The PDK used here is ASAP7 with modified .lib files: the timing, capacitance and power values were changed, while the .lef, .gds and wire RC files are unchanged. All results below are for the modified .lib, and differ from what the original PDK gives.

## config.mk

```make
export PLATFORM = asap7
export DESIGN_NAME = uart_rx_frame_flat
export DESIGN_NICKNAME = d
export VERILOG_FILES = /design/src/rtl/uart_pkg.sv /design/src/rtl/uart_rx_frame_if.sv /design/src/rtl/uart_rx_edge_bit_cnt.sv /design/src/rtl/uart_rx_frame.sv /design/src/flat_wrapper.sv
export SDC_FILE = /design/constraint.sdc
export NUM_CORES = 1
export LEC_CHECK = 0
export BC_NLDM_LIB_FILES = /design/modified/asap7sc7p5t_AO_RVT_FF_nldm_211120.lib /design/modified/asap7sc7p5t_INVBUF_RVT_FF_nldm_220122.lib /design/modified/asap7sc7p5t_OA_RVT_FF_nldm_211120.lib /design/modified/asap7sc7p5t_SIMPLE_RVT_FF_nldm_211120.lib /design/modified/asap7sc7p5t_SEQ_RVT_FF_nldm_220123.lib
export BUFFER_PORTS_ARGS = -buffer_cell BUFx4_ASAP7_75t_R
export CORE_UTILIZATION = 60
export CORNER = BC
export DETAILED_ROUTE_END_ITERATION = 16
export GPL_ROUTABILITY_DRIVEN = 0
export PLACE_DENSITY = 0.83
export RECOVER_POWER = 50
export SYNTH_ARGS = -nofsm -noshare
export SYNTH_HDL_FRONTEND = slang
export SYNTH_SLANG_ARGS = --single-unit
```

## constraint.sdc

```tcl
# times in ps, capacitances in fF
create_clock -name i_CLK -period 310 [get_ports i_CLK]
set_input_delay 46.5 -clock i_CLK [delete_from_list [all_inputs] [get_ports i_CLK]]
set_output_delay 46.5 -clock i_CLK [all_outputs]
set_load 10 [all_outputs]
```

## src/rtl/uart_pkg.sv

```systemverilog
// rtl/uart_pkg.sv - shared constants for the UART frame receiver
// Gray-coded FSM states, legal prescale ratios and parity-type encodings.
package uart_pkg;

  localparam logic [2:0] ST_IDLE   = 3'b000;
  localparam logic [2:0] ST_START  = 3'b001;
  localparam logic [2:0] ST_DATA   = 3'b011;
  localparam logic [2:0] ST_PARITY = 3'b010;
  localparam logic [2:0] ST_STOP   = 3'b110;

  localparam int unsigned PRESCALE_8  = 8;
  localparam int unsigned PRESCALE_16 = 16;
  localparam int unsigned PRESCALE_32 = 32;

  localparam logic PAR_EVEN = 1'b0;
  localparam logic PAR_ODD  = 1'b1;

  // Parity bit the transmitter must send, given the XOR of the payload.
  function automatic logic parity_expect(input logic data_xor, input logic par_typ);
    return (par_typ == PAR_ODD) ? ~data_xor : data_xor;
  endfunction

endpackage

```

## src/rtl/uart_rx_frame_if.sv

```systemverilog
// rtl/uart_rx_frame_if.sv - serial line, frame configuration and received-byte outputs
// master = line driver / byte consumer, slave = receiver.
interface uart_rx_frame_if #(
  parameter int DATA_WIDTH     = 8,
  parameter int PRESCALE_WIDTH = 6
);
  logic                      RX_IN;
  logic [PRESCALE_WIDTH-1:0] Prescale;
  logic                      PAR_EN;
  logic                      PAR_TYP;
  logic [DATA_WIDTH-1:0]     P_DATA;
  logic                      Data_Valid;
  logic                      Par_Err;
  logic                      Stp_Err;

  modport master (
    output RX_IN, Prescale, PAR_EN, PAR_TYP,
    input  P_DATA, Data_Valid, Par_Err, Stp_Err
  );

  modport slave (
    input  RX_IN, Prescale, PAR_EN, PAR_TYP,
    output P_DATA, Data_Valid, Par_Err, Stp_Err
  );
endinterface

```

## src/rtl/uart_rx_edge_bit_cnt.sv

```systemverilog
// rtl/uart_rx_edge_bit_cnt.sv - oversample edge counter, data bit counter and prescale capture
// UART_RX_MAJORITY_EN adds the early side-sample strobe at edge_cnt P/2-1.
module uart_rx_edge_bit_cnt
  import uart_pkg::*;
#(
  parameter int DATA_WIDTH     = 8,
  parameter int PRESCALE_WIDTH = 6
) (
  input  logic                      clk_i,
  input  logic                      rst_n_i,
  input  logic                      start_i,
  input  logic                      active_i,
  input  logic                      data_state_i,
  input  logic [PRESCALE_WIDTH-1:0] prescale_i,
  output logic                      sample_strobe_o,
  output logic                      mid_strobe_o,
`ifdef UART_RX_MAJORITY_EN
  output logic                      lo_strobe_o,
`endif
  output logic                      bit_done_o,
  output logic                      last_data_bit_o
);

  localparam int BIT_W = (DATA_WIDTH > 1) ? $clog2(DATA_WIDTH) : 1;
  localparam logic [PRESCALE_WIDTH-1:0] P8  = PRESCALE_WIDTH'(PRESCALE_8);
  localparam logic [PRESCALE_WIDTH-1:0] P16 = PRESCALE_WIDTH'(PRESCALE_16);
  localparam logic [PRESCALE_WIDTH-1:0] P32 = PRESCALE_WIDTH'(PRESCALE_32);

  logic [PRESCALE_WIDTH-1:0] p_q, p_fold, edge_cnt_q, half;
  logic [BIT_W-1:0]          bit_cnt_q;

  // Anything other than a legal ratio falls back to the slowest-to-break setting, 8.
  always_comb begin
    p_fold = P8;
    if (prescale_i == P16) p_fold = P16;
    if (prescale_i == P32) p_fold = P32;
  end

  assign half = p_q >> 1;

  always_ff @(posedge clk_i or negedge rst_n_i) begin
    if (!rst_n_i) begin
      p_q        <= P8;
      edge_cnt_q <= '0;
      bit_cnt_q  <= '0;
    end else begin
      if (start_i) p_q <= p_fold;

      if (!active_i || bit_done_o) edge_cnt_q <= '0;
      else                         edge_cnt_q <= edge_cnt_q + PRESCALE_WIDTH'(1);

      if (!data_state_i)   bit_cnt_q <= '0;
      else if (bit_done_o) bit_cnt_q <= bit_cnt_q + BIT_W'(1);
    end
  end

  assign sample_strobe_o = active_i && (edge_cnt_q == half + PRESCALE_WIDTH'(1));
  assign mid_strobe_o    = active_i && (edge_cnt_q == half);
`ifdef UART_RX_MAJORITY_EN
  assign lo_strobe_o     = active_i && (edge_cnt_q == half - PRESCALE_WIDTH'(1));
`endif
  assign bit_done_o      = active_i && (edge_cnt_q == p_q - PRESCALE_WIDTH'(1));
  assign last_data_bit_o = (bit_cnt_q == BIT_W'(DATA_WIDTH - 1));

endmodule

```

## src/rtl/uart_rx_frame.sv

```systemverilog
// rtl/uart_rx_frame.sv - UART frame receiver: synchronizer, FSM, sampler, deserializer, checkers
// UART_RX_MAJORITY_EN selects 3-sample majority bit decisions; default is a single mid-bit sample.
module uart_rx_frame
  import uart_pkg::*;
#(
  parameter int DATA_WIDTH     = 8,
  parameter int PRESCALE_WIDTH = 6
) (
  input  logic            i_CLK,
  input  logic            i_RST,
  uart_rx_frame_if.slave  rx_if
);

  logic sync1_q, sync2_q, rx_prev_q, rx_s, fall;
  logic [2:0] state_q, state_d;
  logic sample_strobe, mid_strobe, bit_done, last_data_bit, bit_val;
  logic samp_mid_q;
`ifdef UART_RX_MAJORITY_EN
  logic samp_lo_q, lo_strobe;
`endif
  logic par_en_q, par_typ_q, par_bad_q;
  logic [DATA_WIDTH-1:0] shift_q, p_data_q;
  logic shift_en, par_latch, cfg_capture;
  logic data_valid_q, data_valid_d, par_err_q, par_err_d, stp_err_q, stp_err_d;

  always_ff @(posedge i_CLK or negedge i_RST) begin
    if (!i_RST) begin
      sync1_q   <= 1'b1;
      sync2_q   <= 1'b1;
      rx_prev_q <= 1'b1;
    end else begin
      sync1_q   <= rx_if.RX_IN;
      sync2_q   <= sync1_q;
      rx_prev_q <= sync2_q;
    end
  end

  assign rx_s = sync2_q;
  assign fall = rx_prev_q & ~rx_s;

  uart_rx_edge_bit_cnt #(
    .DATA_WIDTH     (DATA_WIDTH),
    .PRESCALE_WIDTH (PRESCALE_WIDTH)
  ) u_cnt (
    .clk_i           (i_CLK),
    .rst_n_i         (i_RST),
    .start_i         (cfg_capture),
    .active_i        (state_q != ST_IDLE),
    .data_state_i    (state_q == ST_DATA),
    .prescale_i      (rx_if.Prescale),
    .sample_strobe_o (sample_strobe),
    .mid_strobe_o    (mid_strobe),
`ifdef UART_RX_MAJORITY_EN
    .lo_strobe_o     (lo_strobe),
`endif
    .bit_done_o      (bit_done),
    .last_data_bit_o (last_data_bit)
  );

  // Side samples are held in flops; the P/2+1 sample is the live line at the decision point.
  always_ff @(posedge i_CLK or negedge i_RST) begin
    if (!i_RST) begin
      samp_mid_q <= 1'b1;
`ifdef UART_RX_MAJORITY_EN
      samp_lo_q  <= 1'b1;
`endif
    end else begin
      if (mid_strobe) samp_mid_q <= rx_s;
`ifdef UART_RX_MAJORITY_EN
      if (lo_strobe)  samp_lo_q  <= rx_s;
`endif
    end
  end

`ifdef UART_RX_MAJORITY_EN
  assign bit_val = (samp_lo_q & samp_mid_q) | (samp_lo_q & rx_s) | (samp_mid_q & rx_s);
`else
  assign bit_val = samp_mid_q;
`endif

  always_ff @(posedge i_CLK or negedge i_RST) begin
    if (!i_RST) state_q <= ST_IDLE;
    else        state_q <= state_d;
  end

  always_comb begin
    state_d = state_q;
    case (state_q)
      ST_IDLE:   if (fall) state_d = ST_START;
      ST_START: begin
        if (sample_strobe && bit_val) state_d = ST_IDLE;
        else if (bit_done)            state_d = ST_DATA;
      end
      ST_DATA:   if (bit_done && last_data_bit) state_d = par_en_q ? ST_PARITY : ST_STOP;
      ST_PARITY: if (bit_done) state_d = ST_STOP;
      // Leave half a bit early so a back-to-back start edge is never missed.
      ST_STOP:   if (sample_strobe) state_d = ST_IDLE;
      default:   state_d = ST_IDLE;
    endcase
  end

  always_comb begin
    shift_en     = 1'b0;
    par_latch    = 1'b0;
    cfg_capture  = 1'b0;
    data_valid_d = 1'b0;
    par_err_d    = 1'b0;
    stp_err_d    = 1'b0;
    case (state_q)
      ST_IDLE:   cfg_capture = fall;
      ST_DATA:   shift_en    = sample_strobe;
      ST_PARITY: par_latch   = sample_strobe;
      ST_STOP: begin
        if (sample_strobe) begin
          data_valid_d = bit_val & ~par_bad_q;
          stp_err_d    = ~bit_val;
          par_err_d    = par_bad_q;
        end
      end
      default: ;
    endcase
  end

  always_ff @(posedge i_CLK or negedge i_RST) begin
    if (!i_RST) begin
      par_en_q     <= 1'b0;
      par_typ_q    <= 1'b0;
      par_bad_q    <= 1'b0;
      shift_q      <= '0;
      p_data_q     <= '0;
      data_valid_q <= 1'b0;
      par_err_q    <= 1'b0;
      stp_err_q    <= 1'b0;
    end else begin
      if (cfg_capture) begin
        par_en_q  <= rx_if.PAR_EN;
        par_typ_q <= rx_if.PAR_TYP;
        par_bad_q <= 1'b0;
      end
      if (shift_en)  shift_q   <= {bit_val, shift_q[DATA_WIDTH-1:1]};
      if (par_latch) par_bad_q <= bit_val ^ parity_expect(^shift_q, par_typ_q);
      if (data_valid_d) p_data_q <= shift_q;
      data_valid_q <= data_valid_d;
      par_err_q    <= par_err_d;
      stp_err_q    <= stp_err_d;
    end
  end

  assign rx_if.P_DATA     = p_data_q;
  assign rx_if.Data_Valid = data_valid_q;
  assign rx_if.Par_Err    = par_err_q;
  assign rx_if.Stp_Err    = stp_err_q;

endmodule

```

## src/flat_wrapper.sv

```systemverilog
// flat-port wrapper written by rule: the top's interface ports become plain ports
module uart_rx_frame_flat import uart_pkg::*;
#(
  parameter int DATA_WIDTH     = 8,
  parameter int PRESCALE_WIDTH = 6
)
  (i_CLK, i_RST, rx_if_RX_IN, rx_if_Prescale, rx_if_PAR_EN, rx_if_PAR_TYP, rx_if_P_DATA, rx_if_Data_Valid, rx_if_Par_Err, rx_if_Stp_Err);
  uart_rx_frame_if #(.DATA_WIDTH(DATA_WIDTH), .PRESCALE_WIDTH(PRESCALE_WIDTH)) rx_if_i ();
  input  logic i_CLK;
  input  logic i_RST;
  input wire logic [$bits(rx_if_i.RX_IN)-1:0] rx_if_RX_IN;
  input wire logic [$bits(rx_if_i.Prescale)-1:0] rx_if_Prescale;
  input wire logic [$bits(rx_if_i.PAR_EN)-1:0] rx_if_PAR_EN;
  input wire logic [$bits(rx_if_i.PAR_TYP)-1:0] rx_if_PAR_TYP;
  output wire logic [$bits(rx_if_i.P_DATA)-1:0] rx_if_P_DATA;
  output wire logic [$bits(rx_if_i.Data_Valid)-1:0] rx_if_Data_Valid;
  output wire logic [$bits(rx_if_i.Par_Err)-1:0] rx_if_Par_Err;
  output wire logic [$bits(rx_if_i.Stp_Err)-1:0] rx_if_Stp_Err;
  assign rx_if_i.RX_IN = rx_if_RX_IN;
  assign rx_if_i.Prescale = rx_if_Prescale;
  assign rx_if_i.PAR_EN = rx_if_PAR_EN;
  assign rx_if_i.PAR_TYP = rx_if_PAR_TYP;
  assign rx_if_P_DATA = rx_if_i.P_DATA;
  assign rx_if_Data_Valid = rx_if_i.Data_Valid;
  assign rx_if_Par_Err = rx_if_i.Par_Err;
  assign rx_if_Stp_Err = rx_if_i.Stp_Err;
  uart_rx_frame #(.DATA_WIDTH(DATA_WIDTH), .PRESCALE_WIDTH(PRESCALE_WIDTH)) u_core (.i_CLK(i_CLK), .i_RST(i_RST), .rx_if(rx_if_i));
endmodule
```

## asap7_excerpts/config.mk

```make
# Some lines of asap7/config.mk
# A value set with ?= is a default, which the design's own settings replace.
export DONT_USE_CELLS          = *x1p*_ASAP7* *xp*_ASAP7*
export DONT_USE_CELLS          += SDF* ICG*
export PLACE_DENSITY ?= 0.60
export MIN_ROUTING_LAYER       ?= M2
export MIN_CLK_ROUTING_LAYER   ?= M4
export MAX_ROUTING_LAYER       ?= M7
```

## asap7_excerpts/tech.lef

```lef
# Some lines of asap7/lef/asap7_tech_1x_201209.lef
LAYER M2
  TYPE ROUTING ;
  DIRECTION HORIZONTAL ;
  WIDTH 0.018 ;
  PITCH 0.045 0.036 ;
END M2
LAYER M3
  TYPE ROUTING ;
  DIRECTION VERTICAL ;
  PITCH 0.036 ;
  WIDTH 0.018 ;
END M3
LAYER M4
  TYPE ROUTING ;
  DIRECTION HORIZONTAL ;
  PITCH 0.048 ;
  WIDTH 0.024 ;
END M4
LAYER M5
  TYPE ROUTING ;
  DIRECTION VERTICAL ;
  PITCH 0.048 ;
  WIDTH 0.024 ;
END M5
LAYER M6
  TYPE ROUTING ;
  DIRECTION HORIZONTAL ;
  PITCH 0.064 ;
  WIDTH 0.032 ;
END M6
LAYER M7
  TYPE ROUTING ;
  DIRECTION VERTICAL ;
  PITCH 0.064 ;
  WIDTH 0.032 ;
  TYPE ROUTING ;
  DIRECTION VERTICAL ;
END M7
# Some lines of asap7/lef/asap7sc7p5t_28_R_1x_220121a.lef
SITE asap7sc7p5t
  CLASS CORE ;
  SIZE 0.054 BY 0.270 ;
END asap7sc7p5t
```

## asap7_excerpts/setRC.tcl

```tcl
# Some lines of asap7/setRC.tcl
# kohm/um and fF/um, for estimates until the routed wires are extracted.
set_layer_rc -layer M2 -resistance 4.62311E-02 -capacitance 1.84542E-01
set_layer_rc -layer M3 -resistance 3.63251E-02 -capacitance 1.53955E-01
set_layer_rc -layer M4 -resistance 2.03083E-02 -capacitance 1.89434E-01
set_layer_rc -layer M5 -resistance 1.93005E-02 -capacitance 1.71593E-01
set_layer_rc -layer M6 -resistance 1.18619E-02 -capacitance 1.76146E-01
set_layer_rc -layer M7 -resistance 1.25311E-02 -capacitance 1.47030E-01
set_wire_rc -signal -resistance 3.23151E-02 -capacitance 1.73323E-01
set_wire_rc -clock -resistance 5.13971E-02 -capacitance 1.44549E-01
```

## asap7_excerpts/modified/cells.lib

```liberty
/* modified .lib (not the original values) */
/* Excerpt of the modified library that the flow read. Cells: for some kinds of gate, the type with
   the most instances after synthesis. It also covers part of the worst setup path after synthesis.
   Delay tables are given for some arcs of that path, cut to the rows and columns near its slews and
   loads. Of an arc's conditions, only those that set its delay on the path are kept. The other
   tables are samples, cut to their first index points. Units and nominal conditions, the same in
   each file, are given once. Other cells, attributes and tables are omitted. */
/* /design/modified/asap7sc7p5t_AO_RVT_FF_nldm_211120.lib (modified) */
library (asap7sc7p5t_AO_RVT_FF_nldm_211120) {
  delay_model : table_lookup;
  capacitive_load_unit (1,ff);
  leakage_power_unit : "1pW";
  time_unit : "1ps";
  voltage_unit : "1V";
  input_threshold_pct_fall : 50;
  input_threshold_pct_rise : 50;
  nom_voltage : 0.77;
  output_threshold_pct_fall : 50;
  output_threshold_pct_rise : 50;
  slew_lower_threshold_pct_fall : 10;
  slew_lower_threshold_pct_rise : 10;
  slew_upper_threshold_pct_fall : 90;
  slew_upper_threshold_pct_rise : 90;
  lu_table_template (delay_template_7x7_x1) {
    variable_1 : input_net_transition;
    variable_2 : total_output_net_capacitance;
  }
  cell (AOI21x1_ASAP7_75t_R) {
    area : 0.11664;
    leakage_power () {
      value : 57.3627;
    }
    pin (Y) {
      direction : output;
      function : "(!A1 * !B) + (!A2 * !B)";
      max_capacitance : 23.04;
      timing () {
        related_pin : "A1";
        timing_sense : negative_unate;
        timing_type : combinational;
        cell_rise (delay_template_7x7_x1) {
          index_1 ("5, 10, 20");
          index_2 ("0.36, 0.72, 1.44");
          values ( \
            "5.43101, 6.37398, 8.17066", \
            "6.2866, 7.33489, 9.1627", \
            "7.45719, 8.66425, 10.8193" \
          );
        }
      }
    }
    pin (A1) {
      direction : input;
      capacitance : 1.30178;
    }
    pin (A2) {
      direction : input;
      capacitance : 1.14426;
    }
    pin (B) {
      direction : input;
      capacitance : 1.3037;
    }
  }
}
/* /design/modified/asap7sc7p5t_INVBUF_RVT_FF_nldm_220122.lib (modified) */
library (asap7sc7p5t_INVBUF_RVT_FF_nldm_211120) {
  lu_table_template (delay_template_7x7_x1) {
    variable_1 : input_net_transition;
    variable_2 : total_output_net_capacitance;
  }
  cell (BUFx6f_ASAP7_75t_R) {
    area : 0.1458;
    leakage_power () {
      value : 253.102;
    }
    pin (Y) {
      direction : output;
      function : "A";
      max_capacitance : 184.32;
      timing () {
        related_pin : "A";
        timing_sense : positive_unate;
        timing_type : combinational;
        cell_fall (delay_template_7x7_x1) {
          index_1 ("20, 40");
          index_2 ("5.76, 11.52, 23.04");
          values ( \
            "22.425, 25.7858, 31.7991", \
            "28.0116, 31.5282, 37.6712" \
          );
        }
      }
    }
    pin (A) {
      direction : input;
      capacitance : 1.29317;
    }
  }
  cell (INVx1_ASAP7_75t_R) {
    area : 0.04374;
    leakage_power () {
      value : 31.6377;
    }
    pin (Y) {
      direction : output;
      function : "!A";
      max_capacitance : 46.08;
      timing () {
        related_pin : "A";
        timing_sense : negative_unate;
        timing_type : combinational;
        cell_rise (delay_template_7x7_x1) {
          index_1 ("5, 10, 20");
          index_2 ("0.72, 1.44");
          values ( \
            "6.58952, 9.09509", \
            "8.46473, 11.2287", \
            "11.1185, 14.7899" \
          );
        }
      }
    }
    pin (A) {
      direction : input;
      capacitance : 0.594833;
    }
  }
}
/* /design/modified/asap7sc7p5t_OA_RVT_FF_nldm_211120.lib (modified) */
library (asap7sc7p5t_OA_RVT_FF_nldm_211120) {
  lu_table_template (delay_template_7x7_x1) {
    variable_1 : input_net_transition;
    variable_2 : total_output_net_capacitance;
  }
  power_lut_template (power_template_7x7_x1) {
    variable_1 : input_transition_time;
    variable_2 : total_output_net_capacitance;
  }
  cell (OA21x2_ASAP7_75t_R) {
    area : 0.10206;
    leakage_power () {
      value : 107.738;
    }
    pin (Y) {
      direction : output;
      function : "(A1 * B) + (A2 * B)";
      max_capacitance : 92.16;
      timing () {
        related_pin : "B";
        timing_sense : positive_unate;
        timing_type : combinational;
        when : "(A1 * !A2)";
        cell_rise (delay_template_7x7_x1) {
          index_1 ("5, 10, 20");
          index_2 ("1.44, 2.88, 5.76");
          values ( \
            "17.8427, 20.6486, 25.4652", \
            "18.8526, 21.6568, 26.4737", \
            "20.8248, 23.625, 28.4458" \
          );
        }
      }
      internal_power () {
        related_pin : "B";
        when : "(!A1 * A2)";
        rise_power (power_template_7x7_x1) {
          index_1 ("5, 10, 20");
          index_2 ("1.44, 2.88, 5.76");
          values ( \
            "0.267531, 0.279912, 0.293708", \
            "0.260261, 0.27182, 0.28635", \
            "0.254401, 0.262673, 0.267768" \
          );
        }
      }
    }
    pin (A1) {
      direction : input;
      capacitance : 0.667826;
    }
    pin (A2) {
      direction : input;
      capacitance : 0.700369;
    }
    pin (B) {
      direction : input;
      capacitance : 0.687227;
    }
  }
}
/* /design/modified/asap7sc7p5t_SIMPLE_RVT_FF_nldm_211120.lib (modified) */
library (asap7sc7p5t_SIMPLE_RVT_FF_nldm_250407) {
  lu_table_template (delay_template_7x7) {
    variable_1 : input_net_transition;
    variable_2 : total_output_net_capacitance;
  }
  power_lut_template (power_template_7x7) {
    variable_1 : input_transition_time;
    variable_2 : total_output_net_capacitance;
  }
  cell (AND2x2_ASAP7_75t_R) {
    area : 0.08748;
    cell_leakage_power : 60.3171;
    leakage_power () {
      value : 60.3171;
    }
    pin (Y) {
      direction : output;
      function : "(A * B)";
      max_capacitance : 92.16;
      timing () {
        related_pin : "A";
        timing_sense : positive_unate;
        timing_type : combinational;
        cell_rise (delay_template_7x7) {
          index_1 ("5, 10");
          index_2 ("1.44, 2.88, 5.76");
          values ( \
            "17.7384, 20.7757, 26.0151", \
            "18.9223, 21.9568, 27.1893" \
          );
        }
      }
    }
    pin (A) {
      direction : input;
      capacitance : 0.576838;
    }
    pin (B) {
      direction : input;
      capacitance : 0.588551;
    }
  }
  cell (NAND2x1_ASAP7_75t_R) {
    area : 0.08748;
    cell_leakage_power : 37.9719;
    leakage_power () {
      value : 37.9719;
    }
    pin (Y) {
      direction : output;
      function : "(!A) + (!B)";
      max_capacitance : 46.08;
      timing () {
        related_pin : "B";
        timing_sense : negative_unate;
        timing_type : combinational;
        cell_rise (delay_template_7x7) {
          index_1 ("5, 10, 20");
          index_2 ("0.72, 1.44");
          values ( \
            "7.03946, 9.39266", \
            "8.81837, 11.2055", \
            "11.3522, 14.5092" \
          );
        }
      }
    }
    pin (A) {
      direction : input;
      capacitance : 0.917133;
    }
    pin (B) {
      direction : input;
      capacitance : 0.918467;
    }
  }
  cell (NOR3x1_ASAP7_75t_R) {
    area : 0.16038;
    cell_leakage_power : 34.4256;
    leakage_power () {
      value : 34.4256;
    }
    pin (Y) {
      direction : output;
      function : "(!A * !B * !C)";
      max_capacitance : 46.08;
      timing () {
        related_pin : "A";
        timing_sense : negative_unate;
        timing_type : combinational;
        cell_rise (delay_template_7x7) {
          index_1 ("5, 10, 20");
          index_2 ("0.72, 1.44, 2.88");
          values ( \
            "8.44834, 11.0477, 16.0448", \
            "10.1642, 12.7983, 17.8095", \
            "12.332, 15.7995, 21.5461" \
          );
        }
      }
    }
    pin (A) {
      direction : input;
      capacitance : 1.37782;
    }
    pin (B) {
      direction : input;
      capacitance : 1.34063;
    }
    pin (C) {
      direction : input;
      capacitance : 1.30291;
    }
  }
  cell (OR3x1_ASAP7_75t_R) {
    area : 0.08748;
    cell_leakage_power : 42.2279;
    leakage_power () {
      value : 42.2279;
    }
    pin (Y) {
      direction : output;
      function : "(A) + (B) + (C)";
      max_capacitance : 46.08;
    }
    pin (A) {
      direction : input;
      capacitance : 0.817119;
    }
    pin (B) {
      direction : input;
      capacitance : 0.766484;
    }
    pin (C) {
      direction : input;
      capacitance : 0.807835;
    }
  }
  cell (OR4x2_ASAP7_75t_R) {
    area : 0.11664;
    pin (Y) {
      direction : output;
      function : "(A) + (B) + (C) + (D)";
      max_capacitance : 92.16;
      timing () {
        related_pin : "D";
        timing_sense : positive_unate;
        timing_type : combinational;
        cell_fall (delay_template_7x7) {
          index_1 ("10, 20, 40");
          index_2 ("5.76, 11.52");
          values ( \
            "50.3432, 60.9048", \
            "52.1495, 62.7192", \
            "55.3945, 65.981" \
          );
        }
      }
    }
    pin (A) {
      direction : input;
      capacitance : 0.821191;
    }
    pin (B) {
      direction : input;
      capacitance : 0.767463;
    }
    pin (C) {
      direction : input;
      capacitance : 0.764604;
    }
    pin (D) {
      direction : input;
      capacitance : 0.787144;
    }
  }
  cell (TIEHIx1_ASAP7_75t_R) {
    area : 0.04374;
    cell_leakage_power : 0.838901;
    leakage_power () {
      value : 0.838901;
    }
    pin (H) {
      direction : output;
      function : "1";
    }
  }
  cell (XNOR2x2_ASAP7_75t_R) {
    area : 0.16038;
    cell_leakage_power : 83.3571;
    leakage_power () {
      value : 83.3571;
    }
    pin (Y) {
      direction : output;
      function : "(A * B) + (!A * !B)";
      max_capacitance : 92.16;
      internal_power () {
        related_pin : "B";
        rise_power (power_template_7x7) {
          index_1 ("5, 10");
          index_2 ("1.44, 2.88, 5.76");
          values ( \
            "1.76814, 1.79604, 1.81972", \
            "1.75125, 1.77748, 1.80261" \
          );
        }
      }
    }
    pin (A) {
      direction : input;
      capacitance : 1.08224;
    }
    pin (B) {
      direction : input;
      capacitance : 1.01434;
    }
  }
  cell (XOR2x1_ASAP7_75t_R) {
    area : 0.17496;
    pin (Y) {
      direction : output;
      function : "(A * !B) + (!A * B)";
      max_capacitance : 46.08;
      timing () {
        related_pin : "B";
        timing_sense : positive_unate;
        timing_type : combinational;
        when : "!A";
        cell_fall (delay_template_7x7) {
          index_1 ("40, 80, 160");
          index_2 ("0.72, 1.44");
          values ( \
            "25.5063, 26.9938", \
            "32.4557, 34.0361", \
            "42.5085, 44.2473" \
          );
        }
      }
    }
    pin (A) {
      direction : input;
      capacitance : 1.70045;
    }
    pin (B) {
      direction : input;
      capacitance : 1.69692;
    }
  }
}
/* /design/modified/asap7sc7p5t_SEQ_RVT_FF_nldm_220123.lib (modified) */
library (asap7sc7p5t_SEQ_RVT_FF_nldm_220123) {
  lu_table_template (delay_template_7x7) {
    variable_1 : input_net_transition;
    variable_2 : total_output_net_capacitance;
  }
  power_lut_template (passive_power_template_7x1) {
    variable_1 : input_transition_time;
  }
  cell (DFFASRHQNx1_ASAP7_75t_R) {
    area : 0.37908;
    leakage_power () {
      value : 137.283;
    }
    pin (QN) {
      direction : output;
      function : "IQN";
      max_capacitance : 46.08;
      timing () {
        related_pin : "CLK";
        timing_sense : non_unate;
        timing_type : rising_edge;
        cell_fall (delay_template_7x7) {
          index_1 ("5, 10");
          index_2 ("2.88, 5.76, 11.52");
          values ( \
            "70.1349, 84.5848, 107.889", \
            "72.4417, 86.8873, 110.19" \
          );
        }
      }
    }
    pin (CLK) {
      direction : input;
      capacitance : 0.452837;
      internal_power () {
        when : "(!D * !RESETN * !SETN * !QN)";
        rise_power (passive_power_template_7x1) {
          index_1 ("5, 10");
          values ( \
            "0.337845, 0.332957" \
          );
        }
      }
    }
    pin (D) {
      direction : input;
      capacitance : 0.561086;
    }
    pin (RESETN) {
      direction : input;
      capacitance : 0.722618;
    }
    pin (SETN) {
      direction : input;
      capacitance : 1.04801;
    }
    ff (IQN,IQNN) {
      clear : "!SETN";
      clocked_on : "CLK";
      next_state : "!D";
      preset : "!RESETN";
    }
  }
}
```

# results with the modified .lib
### Cells and area after synthesis, for the excerpt's cell types

Instances and area
* DFFASRHQNx1: number 41, area 15.542 um^2
* INVx1: number 33, area 1.443 um^2
* OA21x2: number 16, area 1.633 um^2
* NAND2x1: number 15, area 1.312 um^2
* XNOR2x2: number 12, area 1.925 um^2
* AND2x2: number 12, area 1.050 um^2
* OR3x1: number 11, area 0.962 um^2
* AOI21x1: number 6, area 0.700 um^2
* BUFx6f: number 5, area 0.729 um^2
* NOR3x1: number 4, area 0.642 um^2
* XOR2x1: number 2, area 0.350 um^2
* OR4x2: number 2, area 0.233 um^2
* TIEHIx1: number 1, area 0.044 um^2
* types not in the excerpt (20): number 61, area 7.130 um^2
* all cells: number 221, area 33.694 um^2

### Slew, load and delay along the worst setup path after synthesis

OpenSTA, ideal clock, no wires.

* path kind: register -> register
* launch clock arrival: 0.0 ps

Arcs
* DFFASRHQNx1: arc CLK to QN, edges rise to fall, input slew 0.0 ps, fanout 5, output load 5.08 fF, cell delay 78.9 ps
* XOR2x1: arc B to Y, edges fall to fall, input slew 55.9 ps, fanout 1, output load 0.79 fF, cell delay 28.4 ps
* OR4x2: arc D to Y, edges fall to fall, input slew 18.1 ps, fanout 9, output load 6.84 fF, cell delay 53.8 ps
* OR5x2: arc C to Y, edges fall to fall, input slew 31.9 ps, fanout 5, output load 4.20 fF, cell delay 59.1 ps
* BUFx6f: arc A to Y, edges fall to fall, input slew 26.5 ps, fanout 10, output load 8.09 fF, cell delay 25.6 ps
* NAND2x1: arc B to Y, edges fall to rise, input slew 13.5 ps, fanout 1, output load 0.69 fF, cell delay 9.6 ps
* OA21x2: arc B to Y, edges rise to rise, input slew 16.4 ps, fanout 1, output load 0.56 fF, cell delay 18.4 ps

* arrival time: 273.8 ps
* data required time: 287.9 ps
* setup slack: 14.2 ps

# results with the modified .lib
==> impl_metrics.py <==
metrics = {
    "run_status": {
        "status": "complete, no violations",
    },
    "power": {
        "pwr-share-clk_pct": 13.0,
        "power.density_nw_per_um2": 23100,
        "intPower_uw": 607,
        "p_leak_nw": 15.3,
        "p_seq_share_pct": 26.8,
        "finalPower_uw": 926,
        "irDropWorstVdd_v": 0.00544,
        "sw_frac_of_total_pct": 34.4,
        "p_sw_uw": 319,
        "combPwrFrac_pct": 60.1,
    },
    "synth": {
        "ys_seq_elements": 41,
        "synth.top_cell.area_share_pct": 46.1,
        "yosys.cell_count.top_type": "DFFASRHQNx1",
        "yosys_warnings": 1,
        "synth_top_area_cell": "DFFASRHQNx1",
        "ys.flop_type": "DFFASRHQNx1",
        "async_flop_share_pct": 100,
        "synth_area_leaders": "DFFASRHQNx1 (46%), XNOR2x2 (5.7%), OA21x2 (4.8%)",
        "seq_area_frac_synth_pct": 46.1,
        "synth_area_per_cell_um2": 0.152,
        "ys_top_cells_by_count": "DFFASRHQNx1 (41), INVx1 (33), OA21x2 (16)",
        "synth_area_um2": 33.7,
        "synthDistinctLibCells": 33,
        "netlist_instances": 221,
    },
    "global_route": {
        "grt_pass1_vias": 1995,
        "grt_max_degree": 42,
        "grt_first_pass_wirelength_um": 857,
        "gr-total-overflow": 0,
        "track_usage_pct": 7.48,
    },
    "floorplan": {
        "fp.coreArea_um2": 54.3,
        "ios": 22,
        "start_util_pct": 62.0,
        "dieArea_um2": 90.1,
        "die_x_um": 9.49,
        "dieHeight_um": 9.49,
        "rows": 27,
    },
    "sta": {
        "setup_violations": 0,
        "final.min_clock_period_ps": 295,
        "timing.final.ws_setup_ps": 15.3,
        "finalSetupTns_ps": 0,
        "rsz0062_at_grt": "no",
        "hold_viol": 0,
        "tightest_slew_ps": 152,
        "max_freq_mhz": 3390,
        "fin_skew_ps": 4.35,
        "finalMaxSlewViolations": 0,
        "maxSlewHeadroom_pct": 52.6,
        "fin_crit_sh_pct": 95.1,
        "whs_ps": 7.39,
    },
    "placement": {
        "place_area_um2": 39.1,
        "dp_slack_ps": 24.4,
        "port_buffers": 21,
        "dp.cells": 338,
        "place_hpwl_um": 393,
    },
    "route": {
        "wirelength_um": 509,
        "drt_iter0_markers": 40,
        "vias": 2136,
        "vias_per_cell": 6.14,
        "detail-route-antenna-nets": 0,
        "drc_errors": 0,
        "first_pass_iters": 2,
        "wl_per_cell_um": 1.46,
    },
    "clocking": {
        "cts_setup_buffers": 0,
        "cts_buffers": 5,
        "clock-root-buffer": "BUFx2",
        "clk_pin_slew_ps": 32,
        "htreeDepth": 2,
        "cts.sinks": 41,
        "holdBufCountCts": 2,
        "insertion_delay_ps": 49,
        "cts_tree": "done",
        "max-clock-path-buffers": 2,
        "cts_resized": 0,
    },
    "worst_setup_path": {
        "path_class": "reg2reg",
        "crit_arrival_ps": 326,
        "slowest_stage": "DFFASRHQNx1",
        "ff2ff_setup_slack_ps": 15,
        "cp_cell_sequence": "INVx1 -> OR3x1 -> OR5x1 -> AND2x2 -> AOI21x1",
        "rr_endpoint": "u_core.shift_q[1]",
        "rr_startpoint": "u_core.state_q[2]",
        "required_ps": 341,
        "cpPeakStageDelay_ps": 89,
        "cp_max_fo": 13,
        "r2r_cells": 5,
        "end_kind": "flop",
        "start_kind": "flop",
    },
    "hold_path": {
        "min_to": "u_core.par_typ_q",
        "hold_depth": 2,
        "hold_start": "rx_if_PAR_TYP",
        "min_path_type": "in2reg",
    },
    "cells_and_area": {
        "n_antenna_cell": 0,
        "syn_to_final_growth_pct": 18.9,
        "drive_gt1_share_pct": 35.4,
        "fin_area_um2": 40.1,
        "finalNetCount": 304,
        "instances_no_fill": 348,
        "utilization_pct": 73.7,
    },
    "job": {
        "cap_violations": 0,
    },
}
[worst max-delay path: cells and delay by family (launching register included)]
family,cells,cell delay [ps]
compound gates,1,8
buf+inv,1,24
simple gates,3,151
flops,1,89
[registers in the layout (all words and copies together), names as in the netlist]
signal	count
u_core.rx_if.Stp_Err	1
u_core.rx_if.Par_Err	1
u_core.u_cnt.edge_cnt_q	6
u_core.rx_prev_q	1
u_core.rx_s	1
u_core.par_en_q	1
u_core.u_cnt.p_q	3
u_core.shift_q	8
u_core.u_cnt.bit_cnt_q	3
u_core.state_q	3
u_core.rx_if.P_DATA	8
u_core.sync1_q	1
u_core.bit_val	1
u_core.par_typ_q	1
u_core.rx_if.Data_Valid	1
u_core.par_bad_q	1
[cell type report]
cell class                      instances  area (um2)
Timing Repair Buffer                   34        3.22
Multi-Input combinational cell        136        15.6
Tap cell                               54        1.57
Fill cell                             275        14.3
Inverter                               34        1.50
Clock inverter                          1       0.117
Sequential cell                        41        15.5
Clock buffer                            7       0.714
Tie cell                               41        1.79
[cell usage in the layout (no fill, tap or decap), drive strengths merged]
cell type  synthesis  layout
OA21              16      16
OR5                3       3
DFFASRHQN         41      41
TIEHI              1      41
NOR3               4       4
OR2                2       2
BUF                9      41
AOI211             1       1
AOI21              6       6
OA31               1       1
XOR2               7       7
AND4               2       2
AND2              12      12
AND3              10      10
AO31               4       4
NAND2             15      15
OA211              3       3
INV               34      35
NOR2               4       4
AO211              1       1
OR3               12      12
XNOR2             12      12
OAI21              5       5
OR4                9       9
AO21               6       6
AO22               1       1
[cells by family after synthesis]
kind of cell    Yosys count  share of synthesized area [%]
xor+xnor                 19                           9.13
simple gates             73                           20.9
flops                    41                           46.1
other cells               1                          0.130
buf+inv                  43                           7.49
compound gates           44                           16.3
[power by group through the flow]
stage	logic, mW	clock network [mW]	registers, mW
2_1_floorplan	0.492	0	0.253
3_3_place_gp	0.547	0	0.252
3_5_place_dp	0.553	0	0.253
4_1_cts	0.555	0.122	0.248
5_1_grt	0.573	0.127	0.252
6_report	0.557	0.121	0.248
[routing by layer]
layer | track usage [%] | wire, um
M7 | 0 | 0
M6 | 0 | 0
M3 | 15.3 | 264
M5 | 2.06 | 10
M4 | 3.12 | 51
M2 | 16.0 | 183
[worst max path at each step]
stage / cells after the start / startpoint / endpoint
final: 5 / u_core.state_q[2] / u_core.shift_q[1]
after global placement: 5 / u_core.state_q[2] / u_core.shift_q[1]
after global routing: 5 / u_core.state_q[2] / u_core.shift_q[0]
after detailed placement: 5 / u_core.state_q[0] / u_core.rx_if.P_DATA[2]
after floorplan: 6 / u_core.u_cnt.edge_cnt_q[3] / u_core.rx_if.P_DATA[3]
after CTS: 5 / u_core.u_cnt.edge_cnt_q[3] / u_core.shift_q[7]
Power figures use the tool's default switching activity.
